<file path="src/rtl/hazard_unit.sv">
// rtl/hazard_unit.sv - pipeline hazard unit: load-use stall, branch/jump flush, memory wait, forwarding
module hazard_unit #(
  parameter int REG_ADDR_W = 5
) (
  input  logic                  clk,
  input  logic                  rst_n,
  input  logic [REG_ADDR_W-1:0] id_rs,
  input  logic [REG_ADDR_W-1:0] id_rt,
  input  logic                  id_uses_rs,
  input  logic                  id_uses_rt,
  input  logic [REG_ADDR_W-1:0] id_dest,
  input  logic                  id_reg_write,
  input  logic                  id_is_load,
  input  logic                  id_is_jump,
  input  logic                  ex_branch_taken,
  input  logic                  mem_ready,
  output logic                  pc_en,
  output logic                  ifid_en,
  output logic                  flush,
  output logic                  bubble_ex,
  output logic [1:0]            fwd_a,
  output logic [1:0]            fwd_b,
  output logic [1:0]            state
);

  typedef enum logic [1:0] {
    RUN        = 2'b00,
    LOAD_STALL = 2'b01,
    FLUSH      = 2'b10,
    MEM_WAIT   = 2'b11
  } state_t;

  typedef struct packed {
    logic [REG_ADDR_W-1:0] dest;
    logic                  reg_write;
    logic                  is_load;
    logic [REG_ADDR_W-1:0] rs;
    logic [REG_ADDR_W-1:0] rt;
  } rec_t;

  state_t state_q, state_d;
  rec_t   ex_q, mem_q, wb_q, id_rec;
  logic   load_use, advance;
  logic   pc_en_c, ifid_en_c, flush_c, bubble_c;

  assign id_rec = {id_dest, id_reg_write, id_is_load, id_rs, id_rt};

  // A load in EX whose result the ID instruction needs; $0 never hazards.
  assign load_use = ex_q.is_load && (ex_q.dest != '0) &&
                    ((id_uses_rs && (id_rs == ex_q.dest)) ||
                     (id_uses_rt && (id_rt == ex_q.dest)));

  // Forward select: the younger producer in MEM beats the older one in WB.
  function automatic logic [1:0] fwd_sel(input logic [REG_ADDR_W-1:0] src,
                                         input rec_t mem_r, input rec_t wb_r);
    if (mem_r.reg_write && (mem_r.dest != '0) && (mem_r.dest == src))
      return 2'b10;
    else if (wb_r.reg_write && (wb_r.dest != '0) && (wb_r.dest == src))
      return 2'b01;
    else
      return 2'b00;
  endfunction

  assign fwd_a = fwd_sel(ex_q.rs, mem_q, wb_q);
  assign fwd_b = fwd_sel(ex_q.rt, mem_q, wb_q);

  // Per-cycle priority: memory wait, then wrong-path kill, then load-use, then jump.
  // The second flush slot outranks load-use because the ID instruction is wrong-path.
  always_comb begin
    pc_en_c   = 1'b1;
    ifid_en_c = 1'b1;
    flush_c   = 1'b0;
    bubble_c  = 1'b0;
    advance   = 1'b1;
    state_d   = RUN;
    if (!mem_ready) begin
      pc_en_c   = 1'b0;
      ifid_en_c = 1'b0;
      advance   = 1'b0;
      state_d   = MEM_WAIT;
    end else if (ex_branch_taken || (state_q == FLUSH)) begin
      flush_c  = 1'b1;
      bubble_c = 1'b1;
      state_d  = ex_branch_taken ? FLUSH : RUN;
    end else if (load_use) begin
      pc_en_c   = 1'b0;
      ifid_en_c = 1'b0;
      bubble_c  = 1'b1;
      state_d   = LOAD_STALL;
    end else if (id_is_jump) begin
      state_d = FLUSH;
    end
  end

  // Reset overrides the enables and kills immediately, independent of the clock.
  assign pc_en     = pc_en_c   | ~rst_n;
  assign ifid_en   = ifid_en_c | ~rst_n;
  assign flush     = flush_c   &  rst_n;
  assign bubble_ex = bubble_c  &  rst_n;
  assign state     = state_q;

  // State register and shadow pipeline; records hold while memory is busy.
  always_ff @(posedge clk or negedge rst_n) begin
    if (!rst_n) begin
      state_q <= RUN;
      ex_q    <= '0;
      mem_q   <= '0;
      wb_q    <= '0;
    end else begin
      state_q <= state_d;
      if (advance) begin
        ex_q  <= (flush_c || bubble_c) ? '0 : id_rec;
        mem_q <= ex_q;
        wb_q  <= mem_q;
      end
    end
  end

endmodule

</file>
<file path="config.mk">
export PLATFORM = asap7
export DESIGN_NAME = hazard_unit
export DESIGN_NICKNAME = d
export VERILOG_FILES = /design/src/rtl/hazard_unit.sv
export SDC_FILE = /design/constraint.sdc
export NUM_CORES = 1
export LEC_CHECK = 0
export BUFFER_PORTS_ARGS = -buffer_cell BUFx2_ASAP7_75t_R
export CAP_MARGIN = 20
export CORE_MARGIN = 1
export CORE_UTILIZATION = 58
export CORNER = TC
export CTS_CLUSTER_SIZE = 24
export DETAILED_ROUTE_END_ITERATION = 12
export PLACE_DENSITY = 0.82
export SLEW_MARGIN = 20
export SYNTH_ARGS = -nofsm -noshare
export SYNTH_HDL_FRONTEND = slang
export SYNTH_SLANG_ARGS = --single-unit
</file>
<file path="constraint.sdc">
# times in ps, capacitances in fF
create_clock -name clk -period 330 [get_ports clk]
set_input_delay 66 -clock clk [delete_from_list [all_inputs] [get_ports clk]]
set_output_delay 66 -clock clk [all_outputs]
set_load 1 [all_outputs]
</file>
---- Yosys cells after proc, flatten, opt, wreduce, memory -nomap -nowiden ----
Cells that the tools add are included.
storage, ports and cells
  register bits ........................... 31
  bits of input ports ..................... 24
  output and inout bits ................... 10
  logic and storage cells ................. 56
cells by class
  eq/ne operators ......................... 7
  multiplexer cells ....................... 19
  bitwise gates (word level) .............. 4
  reductions and logical operators ........ 16
operator list
  cell                count
  $eq 5x5->1          6
  $mux 17             1
  $reduce_bool 5->1   3
  $mux 2              7
  $mux 1              11
  $logic_and 1x1->1   10
  $logic_or 1x1->1    3
  $and 1x1->1         2
  $eq 2x2->1 const B  1
  $not 1->1           1
  $or 1x1->1          1

---- Logic depth before layout (Yosys ltp) ----
Gate-level depths: netlist of the first run.
  depth in word-level cells ............... 9
  depth in mapped cells ................... 6

---- Least setup slack after synthesis of the first run ----
OpenSTA, ideal clock, no wires.
  path type ............................... register -> output
  start point ............................. register ex_q[14] in the netlist's numbering
  end point ............................... output pc_en
  arrival time ............................ 253.3 ps
  setup slack ............................. 10.7 ps
  stages on the path, launching flop included .. 7
  buffers on the path ..................... 2
  cell sequence ........................... DFFASRHQNx1 XOR2x2 AND4x2 AOI22x1 BUFx6f OA22x2 BUFx2
between the ends
  longest elaborated chain between the ends .. 8
ends and longest elaborated chain
  item                                  line    RTL
  start: declaration                    42      rec_t ex_q, mem_q, wb_q, id_rec;
  start signal: assignment              112     ex_q <= (flush_c || bubble_c) ? '0 : id_rec;
  $eq 5x5->1 (on tied branches)         50, 51
  $logic_and 1x1->1 (on tied branches)  50, 51
  $logic_or 1x1->1                      50      ((id_uses_rs && (id_rs == ex_q.dest)) ||
  $logic_and 1x1->1 *                   49      assign load_use = ex_q.is_load && (ex_q.dest != '0) &&
  $mux 1 * (3 in series)                n/a
  $or 1x1->1 *                          n/a
  end: declaration                      17      output logic pc_en,
Mark *: on every way between the ends. The rest lies on a longest branch, timed or not.

---- Worst setup path after layout of the first run ----
  start point ............................. register ex_q[16] in the netlist's numbering
  end point ............................... output bubble_ex
between the ends
  longest elaborated chain between the ends .. 8
ends and longest elaborated chain
  item                                  line    RTL
  $eq 5x5->1 (on tied branches)         50, 51
  $logic_and 1x1->1 (on tied branches)  50, 51
  $logic_or 1x1->1                      50
  $logic_and 1x1->1 *                   49
  $mux 1 *                              85      end else if (load_use) begin
  $mux 1 *                              81      end else if (ex_branch_taken || (state_q == FLUSH)) begin
  $mux 1 *                              76      if (!mem_ready) begin
  $and 1x1->1 *                         99      assign bubble_ex = bubble_c & rst_n;
  end: declaration                      20      output logic bubble_ex,
Marks and branches as above.

==> metrics.md, run 1 <==
| Metric | Value |
|---|---|
| Status | complete, but fails checks |
| Failing checks | negative setup slack |
| PnR worst setup slack | -15.5 ps |
| Die area | 84.8 sq um |
| Crit end category | output pin |
| Power density cells | ~8500 nW/um^2 |
| Vias in the first global route | 2074 |
| Synth Cell Area | 30.1 sq um |
| Max VDD drop | roughly 2.1 mV |
| Worst Hold Class | in -> async |
| Maxcap violations | 0 |
| H-Tree Depth | 2 |
| Most frequent cell after synthesis | DFFASRHQNx1 |
| Core area | 50.4 sq um |
| Grt ovf | 0 |
| Synthesized flop and latch total | 31 |
| Placed Area | 35.1 sq um |
| Rel. slew slack | 0.703 |
| P&R area growth vs syn | 23.4% |
| RSZ-0062 raised after global routing | yes |
| R2r setup slk | 63 ps |
| Critical path arrival | 280 ps |
| Number of CTS-inserted buffers | 5 |
| Cell taking the most area after synthesis | DFFASRHQNx1 |
| Non-filler cells, final | 342 |
| Fin area | ~37 sq um |
| Final cell utilization of the core | 0.737 |
| # setup viols final | 3 |
| Final min period | 346 ps |
| CP max FO | 4 |
| Crit Path Class | reg -> out |
| Synth unique cells | 24 |
| CTS clk-pin slew, worst paths | between 20 and 30 ps |
| Crit path cell chain | XOR2x2 -> AND4x1 -> AO32x1 -> AO21x1 -> BUFx3 |
| Detailed placement HPWL | 440 microns |
| Clock root buffer | BUFx2 |
| Post-synth top cells | DFFASRHQNx1, NAND2x1, AND2x2, OA21x2, XNOR2x2 |
| Global-route wire length before repair | about 960 microns |
| Die width | just over 9 microns |
| Async SR Flop Fraction | 1.00 |
| Final Hold Viols | 0 |
| Routed WL | 598 microns |
| Final cycle utilization of the critical path | 1.05 |
| IO Port Bufs | 33 |
| Setup crit start kind | flop |
| WHS | 43.0 ps |
| Post-synth top flop | DFFASRHQNx1 |
| Initial DRC Count | 27 |
| CTS sink count | 31 |
| Initial Utilization | 0.598 |
| Nets | 313 |
| Slew Limit Fails | 0 |
| DRT Pass-1 Iters | 3 |
| DRT antenna net count | 0 |
| Worst Path Required | roughly 260 ps |
| # fillers | 282 |
| Dpl cells | 320 |
| DR DRC count | 0 |
| Die height | 9.21 microns |
| Layout cell share with drive strength beyond 1 | 0.517 |
| CTS tree | built |
| CP Buf/Inv Count | 1 |
| # diodes | 0 |
| Cells after Synth | 210 |
| Slew @ Worst Pin | 94.9 ps |
| Routed vias | ~2200 |
| # rows | 26 |
| Clock skew after layout | 4.28 ps |
| Clock buffer depth | 2 |
| Critical path's largest stage delay | 80 ps |
| Largest net degree at the start of global routing | 32 |
| Sequential area share after synthesis | 0.390 |
| Slowest cell on crit path | DFFASRHQNx1 |
| Final Power | 315 uW |
| GRT Total Usage | 0.0885 |
| I/O Pins | 34 |
| Top Family by Delay on Critical Path | flip-flops |
| Avg Inst Size Synth | roughly 0.14 sq um |
| Via density | around 6.5 |
| Post-synth top area share | 0.390 |
| Top post-synthesis cells by area | DFFASRHQNx1, XNOR2x2, OA21x2, NAND2x1, AND2x2 |
| Clk Latency, worst-skew pair | just over 50 ps |
| Leak | approximately 26 nW |
| GPL Wtd Cong | 0.516 |
| Wire length per cell | 1.75 microns |
| Synth warnings | 1 |
| Max frequency | 2890 MHz |
[sequential cells by signal, summed over array words and instances, names as in the netlist]
signal	flops
ex_q	17
mem_q	6
state	2
wb_q	6
[report_power, final]
| group | leakage [nW] | internal [mW] | switching, mW | total (mW) |
|---|---|---|---|---|
| Clock | 0.887 | 0.0385 | 0.0378 | 0.0763 |
| Combinational | 19.3 | 0.0721 | 0.0473 | 0.119 |
| Sequential | 5.35 | 0.104 | 0.0160 | 0.120 |
[through the flow]
stage | TNS (ps) | setup WS [ps]
after floorplan | 0 | 10.7
after global placement | 0 | 36.4
after detailed placement | 0 | 35.1
after CTS | -40.4 | -15.7
after global routing | -66.5 | -24.1
final | -41.8 | -15.5
[worst paths after layout]
check | depth (start not counted) | endpoint | from
max | 5 | bubble_ex | ex_q[16]$_DFFE_PN0P_
min | 2 | state[1]$_DFF_PN0_ | rst_n
max reg2reg | 6 | ex_q[6]$_DFFE_PN0P_ | ex_q[14]$_DFFE_PN0P_
min reg2reg | 2 | mem_q[11]$_DFFE_PN0P_ | ex_q[11]$_DFFE_PN0P_
max in group asynchronous | 2 | ex_q[5]$_DFFE_PN0P_ | rst_n
min in group clk | 3 | state[0]$_DFF_PN0_ | mem_ready
[kinds of logic (layout without fill, tap and decap cells)]
family / Yosys count / after routing / share of synthesized area
AND/OR/NAND/NOR: 64 / 64 / 0.195
buffers and inverters: 27 / 77 / 0.0532
XOR/XNOR: 28 / 28 / 0.149
flip-flops: 31 / 31 / 0.390
other: 1 / 31 / 0.00145
AO/OA/AOI/OAI: 59 / 59 / 0.211
[layout by cell type (no fill, tap or decap), drive strengths merged]
cell	synthesis	routed
BUF	12	62
DFFASRHQN	31	31
TIEHI	1	31
NAND2	23	23
AND2	21	21
XNOR2	20	20
OA21	20	20
INV	15	15
OA211	12	12
AO21	11	11
XOR2	8	8
AO32	8	8
AOI21	5	5
AND4	5	5
AND5	4	4
OR3	4	4
NOR2	3	3
OR2	2	2
AOI22	2	2
OA22	1	1
AND3	1	1
NOR3	1	1
[layout make-up]
cell class,instances,area [sq um],area share
Timing Repair Buffer,54,4.34,0.117
Tap cell,52,1.52,0.0408
Tie cell,31,1.36,0.0365
Clock buffer,8,0.787,0.0212
Sequential cell,31,11.8,0.316
Inverter,15,0.671,0.0180
Multi-Input combinational cell,151,16.8,0.451
[metal layers]
layer / global-route usage / vias up / routed length [microns]
M5: 0.0318 / 0 / 22
M3: 0.189 / 134 / 316
M7: 0 / - / 0
M1: - / 846 / -
M6: 0 / 0 / 0
M4: 0.0300 / 28 / 51
M2: 0.179 / 1221 / 207
[worst reg2reg max path, delay by kind of cell (launching register included)]
family	cells	stage delay, ps
AND/OR/NAND/NOR	2	71
AO/OA/AOI/OAI	2	67
flip-flops	1	63
buffers and inverters	2	52
[timing repair]
item                                    in CTS  in global routing
endpoints found under the setup margin       4                  7
pin swaps                                    3                  2
setup buffers                                5                  9
hold buffers                                 0                  0
resized for setup                            4                  0
No activity file was read; power rests on OpenSTA's default activity.
==> run 2: changes to the inputs <==
--- a/config.mk
+++ b/config.mk
@@ -8,11 +8,10 @@
 export BUFFER_PORTS_ARGS = -buffer_cell BUFx2_ASAP7_75t_R
 export CAP_MARGIN = 20
 export CORE_MARGIN = 1
-export CORE_UTILIZATION = 58
+export CORE_UTILIZATION = 40
 export CORNER = TC
 export CTS_CLUSTER_SIZE = 24
 export DETAILED_ROUTE_END_ITERATION = 12
-export PLACE_DENSITY = 0.82
 export SLEW_MARGIN = 20
 export SYNTH_ARGS = -nofsm -noshare
 export SYNTH_HDL_FRONTEND = slang
==> run 2 against run 1 <==
Compared with the run above: the flow still finishes with violations (negative setup slack); routed wire length rose by 5.7%; sequential share of layout area fell by 0.23 points; non-clock buffer count stayed put; fmax up 1.2%; cell count increased by 2.9%; combinational power barely moved; flip-flop and latch count did not move; power is 0.65% lower; critical endpoint unchanged; largest power group unchanged.
==> metrics.md, run 2 (same netlist as run 1, synthesis figures left out) <==
| Metric | Value |
|---|---|
| CP max FO | 4 (unchanged) |
| Grt ovf | 0 (unchanged) |
| Routed vias | 2183 (-2.1%) |
| Clock share of power | 0.243 (about the same) |
| NetSw | 100 uW (-0.92%) |
| CP Buf/Inv Count | 2 (+1) |
| GRT Total Usage | 0.0721 (-0.0164) |
| Pint | 213 uW (-0.52%) |
| Slew Limit Fails | 0 (unchanged) |
| DR DRC count | 0 (unchanged) |
| # diodes | 0 (unchanged) |
| CTS tree | built |
| Slowest cell on crit path | DFFASRHQNx1 |
| Max frequency | 2930 MHz (+1.2%) |
| Failing checks | negative setup slack |
| Max VDD drop | 1.93 mV (-8.5%) |
| I/O Pins | 34 (unchanged) |
| DRT antenna net count | 0 (unchanged) |
| Detailed placement HPWL | 481 microns (+9.1%) |
| Crit path cell chain | BUFx3 -> AOI22x1 -> AND4x1 -> AO32x1 -> AO21x1 -> BUFx3 |
| Final min period | 341 ps (-4.16 ps) |
| GPL Wtd Cong | 0.519 (+0.64%) |
| Routed WL | 632 microns (+5.7%) |
| Rel. slew slack | 0.707 (+0.00361) |
| Initial Utilization | 0.417 (-0.181) |
| Vias in the first global route | 2065 (-0.43%) |
| DRT Pass-1 Iters | 2 (-1) |
| Largest regs | ex_q x17, mem_q x6, wb_q x6 |
| Most used cell, CP | BUFx3 |
| Clock root buffer | BUFx2 |
| Fin area | 37.5 sq um (+0.75%) |
| Global-route wire length before repair | 1010 microns (+5.1%) |
| Total negative slack | -23.4 ps (+18.4 ps) |
| Status | complete, but fails checks |
| Top Family by Delay on Critical Path | flip-flops |
| Critical path arrival | 275 ps (-4 ps) |
| H-Tree Depth | 2 (unchanged) |
| Seq pwr share | 0.384 (+0.005) |
| Core area | 72.3 sq um (+43%) |
| Die height | 10.7 microns (+16%) |
| Max reg flops | 17 (unchanged) |
| Die width | 10.7 microns (+16%) |
| Initial DRC Count | 39 (+44%) |
| Clk Latency, worst-skew pair | 51 ps (about the same) |
| CTS sink count | 31 (unchanged) |
| RR Startpoint | ex_q[12]$_DFFE_PN0P_ |
| Power density cells | 8370 nW/um^2 (-1.4%) |
| Cts-stage hold buffer count | 0 (unchanged) |
| Slew @ Worst Pin | 93.8 ps (-1.16 ps) |
| M4 WL | 37 microns (-27%) |
| Path depth of the worst reg2reg path | 5 (-1) |
| RR Endpoint | ex_q[2]$_DFFE_PN0P_ |
| WL M2 | 244 microns (+18%) |
| CTS clk-pin slew, worst paths | 31 ps (+2 ps) |
| Final Hold Viols | 0 (unchanged) |
| Critical path's largest stage delay | 76 ps (-3 ps) |
| Fraction of power spent switching nets | 0.320 (-0.000858) |
| Clock skew after layout | 4.98 ps (+0.699 ps) |
| Clock buffer depth | 2 (unchanged) |
| Worst Hold Class | in -> async |
| # rows | 31 (+19%) |
| Crit end category | output pin |
| RSZ-0062 raised after global routing | yes |
| Number of CTS-inserted buffers | 5 (unchanged) |
| Critical path depth | 6 (+1) |
| Wire length per cell | 1.80 microns (+2.7%) |
| Layout cell share with drive strength beyond 1 | 0.514 (-0.00345) |
| Top reg by flops | ex_q |
| IO Port Bufs | 33 (unchanged) |
| Largest net degree at the start of global routing | 24 (-25%) |
| Leak | 25.5 nW (-0.27%) |
| Most frequent cells in the layout | BUFx2, DFFASRHQNx1, TIEHIx1 |
| Final cycle utilization of the critical path | 1.03 (-0.0126) |
| Place WS | 36.9 ps (+1.78 ps) |
| Worst Path Required | 264 ps (about the same) |
| PnR worst setup slack | -11.4 ps (+4.16 ps) |
| Via density | 6.20 (-4.8%) |
| Commonest non-fill, non-tap cell in the layout | BUFx2 |
| P&R area growth vs syn | 24.3% |
| Setup crit start kind | flop |
| M3 routed wirelength | 323 microns (+2.2%) |
| Combinational power share | 0.373 (-0.006) |
| Placed Area | 35.7 sq um (+1.6%) |
| # setup viols final | 3 (unchanged) |
| Crit Path Class | reg -> out |
| Nets | 313 (unchanged) |
| Die area | 114 sq um (+35%) |
| R2r setup slk | 62 ps (about the same) |
| Maxcap violations | 0 (unchanged) |
run 2: changes by cell type in the layout (fill, tap and decap cells not counted):
cell | previous run | this run
AO21x2 | 1 | 0
AO21x1 | 10 | 11
run 2: timing repair:
| action | in CTS | in global routing |
|---|---|---|
| setup buffers | 5 | 6 |
| endpoints found under the hold margin | 0 | 0 |
| pin swaps | 7 | 2 |
| setup endpoints to repair | 5 | 6 |
| resized for setup | 3 | 0 |
run 2: metrics by stage:
step	cells	util	power, mW	hold WS, ps
2_1_floorplan	240	-	0.211	44.8
3_3_place_gp	333	0.493	0.231	69.9
3_5_place_dp	333	0.493	0.232	70.8
4_1_cts	346	0.511	0.310	23.9
5_1_grt	352	0.518	0.324	22.6
6_report	352	0.518	0.313	22.6
run 2: worst reg2reg max path, stage delays in order, from the launching register on:
cell,delay (ps)
DFFASRHQNx1,78
AND4x2,43
AO21x1,31
BUFx3,32
OR2x2,37
OA211x2,33
run 2: cell type report:
class / instances / area [sq um]
fill: 419 / 34.9
clock buffer: 8 / 0.787
timing repair buffer: 54 / 4.34
tap: 62 / 1.81
sequential: 31 / 11.8
multi-input combinational: 151 / 16.7
inverter: 15 / 0.671
tie: 31 / 1.36
run 2: how the worst max path moves through the flow:
| stage | slack [ps] | startpoint | endpoint |
|---|---|---|---|
| floorplan | 11 | ex_q[14]$_DFFE_PN0P_ | pc_en |
| global placement | 36 | id_rs[3] | bubble_ex |
| detailed placement | 37 | id_rs[3] | bubble_ex |
| CTS | -12 | ex_q[12]$_DFFE_PN0P_ | bubble_ex |
| global route | -21 | ex_q[14]$_DFFE_PN0P_ | bubble_ex |
| finish | -11 | ex_q[14]$_DFFE_PN0P_ | bubble_ex |
run 2: power groups by stage:
stage	Sequential (mW)	Combinational [mW]	Clock, mW
4_1_cts	0.122	0.111	0.0770
3_5_place_dp	0.126	0.106	0
2_1_floorplan	0.123	0.0880	0
6_report	0.120	0.117	0.0762
5_1_grt	0.122	0.122	0.0809
3_3_place_gp	0.126	0.106	0
run 2: metal layers:
| metal | vias to the layer above | GRT usage | part of all wire |
|---|---|---|---|
| M2 | 1226 | 0.153 | 0.39 |
| M5 | 0 | 0.0255 | 0.043 |
| M4 | 27 | 0.0195 | 0.059 |
| M3 | 84 | 0.152 | 0.51 |
| M7 | - | 0 | 0 |
| M1 | 846 | - | - |
| M6 | 0 | 0 | 0 |
==> run 3: changes to the inputs <==
==> constraint.sdc (replaced) <==
# times in ps, capacitances in fF
create_clock -name clk -period 330 [get_ports clk]
set_input_delay 33 -clock clk [delete_from_list [all_inputs] [get_ports clk]]
set_output_delay 33 -clock clk [all_outputs]
set_load 1 [all_outputs]
==> run 3 against run 2 <==
Compared with the run above: the flow now finishes without violations; largest cell class unchanged; clock-buffer cell count fell by 1; sequential share of layout area up 0.85 points; power shrank 1.7%; cell count down 3.1%; largest power group unchanged.
==> metrics.md, run 3 (same netlist as run 1, synthesis figures left out) <==
| Metric | Value |
|---|---|
| Status | complete, no violations |
| R2r setup slk | 60 ps (-2 ps) |
| Die area | 114 sq um (unchanged) |
| Clock skew after layout | 5.61 ps (+0.625 ps) |
| M3 routed wirelength | 305 microns (-5.6%) |
| P&R area growth vs syn | 21.0% |
| Layout cell share with drive strength beyond 1 | 0.498 (-0.0156) |
| Place WS | 50.6 ps (+13.7 ps) |
| Final Power | 308 uW (-1.7%) |
| Number of CTS-inserted buffers | 5 (unchanged) |
| Detailed placement HPWL | 452 microns (-5.9%) |
| Crit Path Class | reg -> out |
| IO Port Bufs | 33 (unchanged) |
| NetSw | 100 uW (about the same) |
| Worst Path Required | 297 ps (+33 ps) |
| Clock share of power | 0.257 (+0.014) |
| Routed vias | 2146 (-1.7%) |
| DRT Pass-1 Iters | 2 (unchanged) |
| Total negative slack | 0 ps (+23.4 ps) |
| DRT antenna net count | 0 (unchanged) |
| Core area | 72.3 sq um (unchanged) |
| Most frequent cells in the layout | BUFx2, DFFASRHQNx1, TIEHIx1 |
| Die height | 10.7 microns (unchanged) |
| Grt ovf | 0 (unchanged) |
| Crit end category | output pin |
| Final cycle utilization of the critical path | 0.971 (-0.0638) |
| Final min period | 320 ps (-21.1 ps) |
| Global-route wire length before repair | 955 microns (-5.2%) |
| CTS clk-pin slew, worst paths | 33 ps (+2 ps) |
| Maxcap violations | 0 (unchanged) |
| # diodes | 0 (unchanged) |
| Rel. slew slack | 0.540 (-0.167) |
| I/O Pins | 34 (unchanged) |
| GPL Wtd Cong | 0.523 (+0.69%) |
| WHS | 9.62 ps (-13.0 ps) |
| GRT Total Usage | 0.0672 (-0.00486) |
| Pint | 208 uW (-2.5%) |
| CTS sink count | 31 (unchanged) |
| Register Area | 11.8 sq um (unchanged) |
| Wire length per cell | 1.73 microns (-3.8%) |
| Clock root buffer | BUFx2 |
| M4 WL | 31 microns (-16%) |
| RSZ-0062 raised after global routing | no |
| Final Hold Viols | 0 (unchanged) |
| Leak | 24.4 nW (-4.4%) |
| Slew Limit Fails | 0 (unchanged) |
| Initial Utilization | 0.417 (unchanged) |
| Largest regs | ex_q x17, mem_q x6, wb_q x6 |
| # fillers | 417 (-0.48%) |
| Slew @ Worst Pin | 147 ps (+53.3 ps) |
| Max reg flops | 17 (unchanged) |
| CP max FO | 12 (+8) |
| Initial DRC Count | 11 (-72%) |
| Via density | 6.29 (+1.5%) |
| Max VDD drop | 1.84 mV (-5.1%) |
| Clock buffer depth | 2 (unchanged) |
| # setup viols final | 0 (-3) |
| Placed Area | 35.1 sq um (-1.5%) |
| Worst Hold Class | in -> async |
| H-Tree Depth | 2 (unchanged) |
| Dpl cells | 327 (-1.8%) |
| Routed WL | 589 microns (-6.8%) |
| CTS tree | built |
| DR DRC count | 0 (unchanged) |
| Final cell utilization of the core | 0.504 (-0.0137) |
| Setup crit start kind | flop |
| Vias in the first global route | 2013 (-2.5%) |
| RR Startpoint | ex_q[15]$_DFFE_PN0P_ |
| Multi-input logic area | 16.8 sq um (about the same) |
| Largest net degree at the start of global routing | 36 (+50%) |
| Fraction of power spent switching nets | 0.325 (+0.00571) |
| # rows | 31 (unchanged) |
| Commonest non-fill, non-tap cell in the layout | BUFx2 |
| PnR worst setup slack | 9.69 ps (+21.1 ps) |
| Non-filler cells, final | 341 (-3.1%) |
| Die width | 10.7 microns (unchanged) |
| Nets | 302 (-3.5%) |
| Power density cells | 8450 nW/um^2 (+1.0%) |
| Combinational power share | 0.345 (-0.028) |
| Top reg by flops | ex_q |
| Critical path arrival | 287 ps (+12 ps) |
| Seq pwr share | 0.398 (+0.014) |
| Clk Latency, worst-skew pair | 52 ps (about the same) |
| Crit path launch | ex_q[14]$_DFFE_PN0P_ |
| Fin area | 36.5 sq um (-2.6%) |
| Max frequency | 3120 MHz (+6.6%) |
| WL M2 | 227 microns (-7.0%) |
-- run 3: power groups by stage --
stage	clock [mW]	combinational, mW	sequential, mW
2_1_floorplan	0	0.0880	0.123
3_3_place_gp	0	0.102	0.126
3_5_place_dp	0	0.103	0.126
4_1_cts	0.0798	0.106	0.123
5_1_grt	0.0827	0.111	0.124
6_report	0.0793	0.106	0.123
-- run 3: metal layers --
metal,vias up,part of all wire,track usage
M1,824,-,-
M2,1210,0.39,0.137
M3,85,0.52,0.145
M4,27,0.053,0.0188
M5,0,0.042,0.0255
M6,0,0,0
M7,-,0,0
-- run 3: area by class of cell --
class                   count  area share
clock buffers               7      0.0204
clock inverters             1     0.00200
inverters                  15      0.0184
multi-input cells         151       0.459
flip-flops and latches     31       0.322
well taps                  62      0.0496
tie cells                  31      0.0372
repair buffers             43      0.0908
-- run 3: worst max-delay path: stages (launching register included) --
cell and delay [ps]:
DFFASRHQNx1 83, AND4x2 31, AO21x2 37, OR3x1 34
OA22x2 27, BUFx2 20
-- run 3: path summary, 6_finish.rpt --
check | cells after the start | endpoint
setup / recovery | 5 | ifid_en
hold / removal | 3 | state[1]$_DFF_PN0_
setup reg to reg | 6 | state[1]$_DFF_PN0_
hold reg to reg | 2 | mem_q[11]$_DFFE_PN0P_
max in group asynchronous | 3 | mem_q[14]$_DFFE_PN0P_
min in group clk | 4 | ex_q[14]$_DFFE_PN0P_
-- run 3: what timing repair did --
item                       4_1_cts  5_1_grt
resized for setup                1        0
setup endpoints to repair        3        0
hold buffers                     2        0
hold endpoints to repair         3        0
setup buffers                    4        0
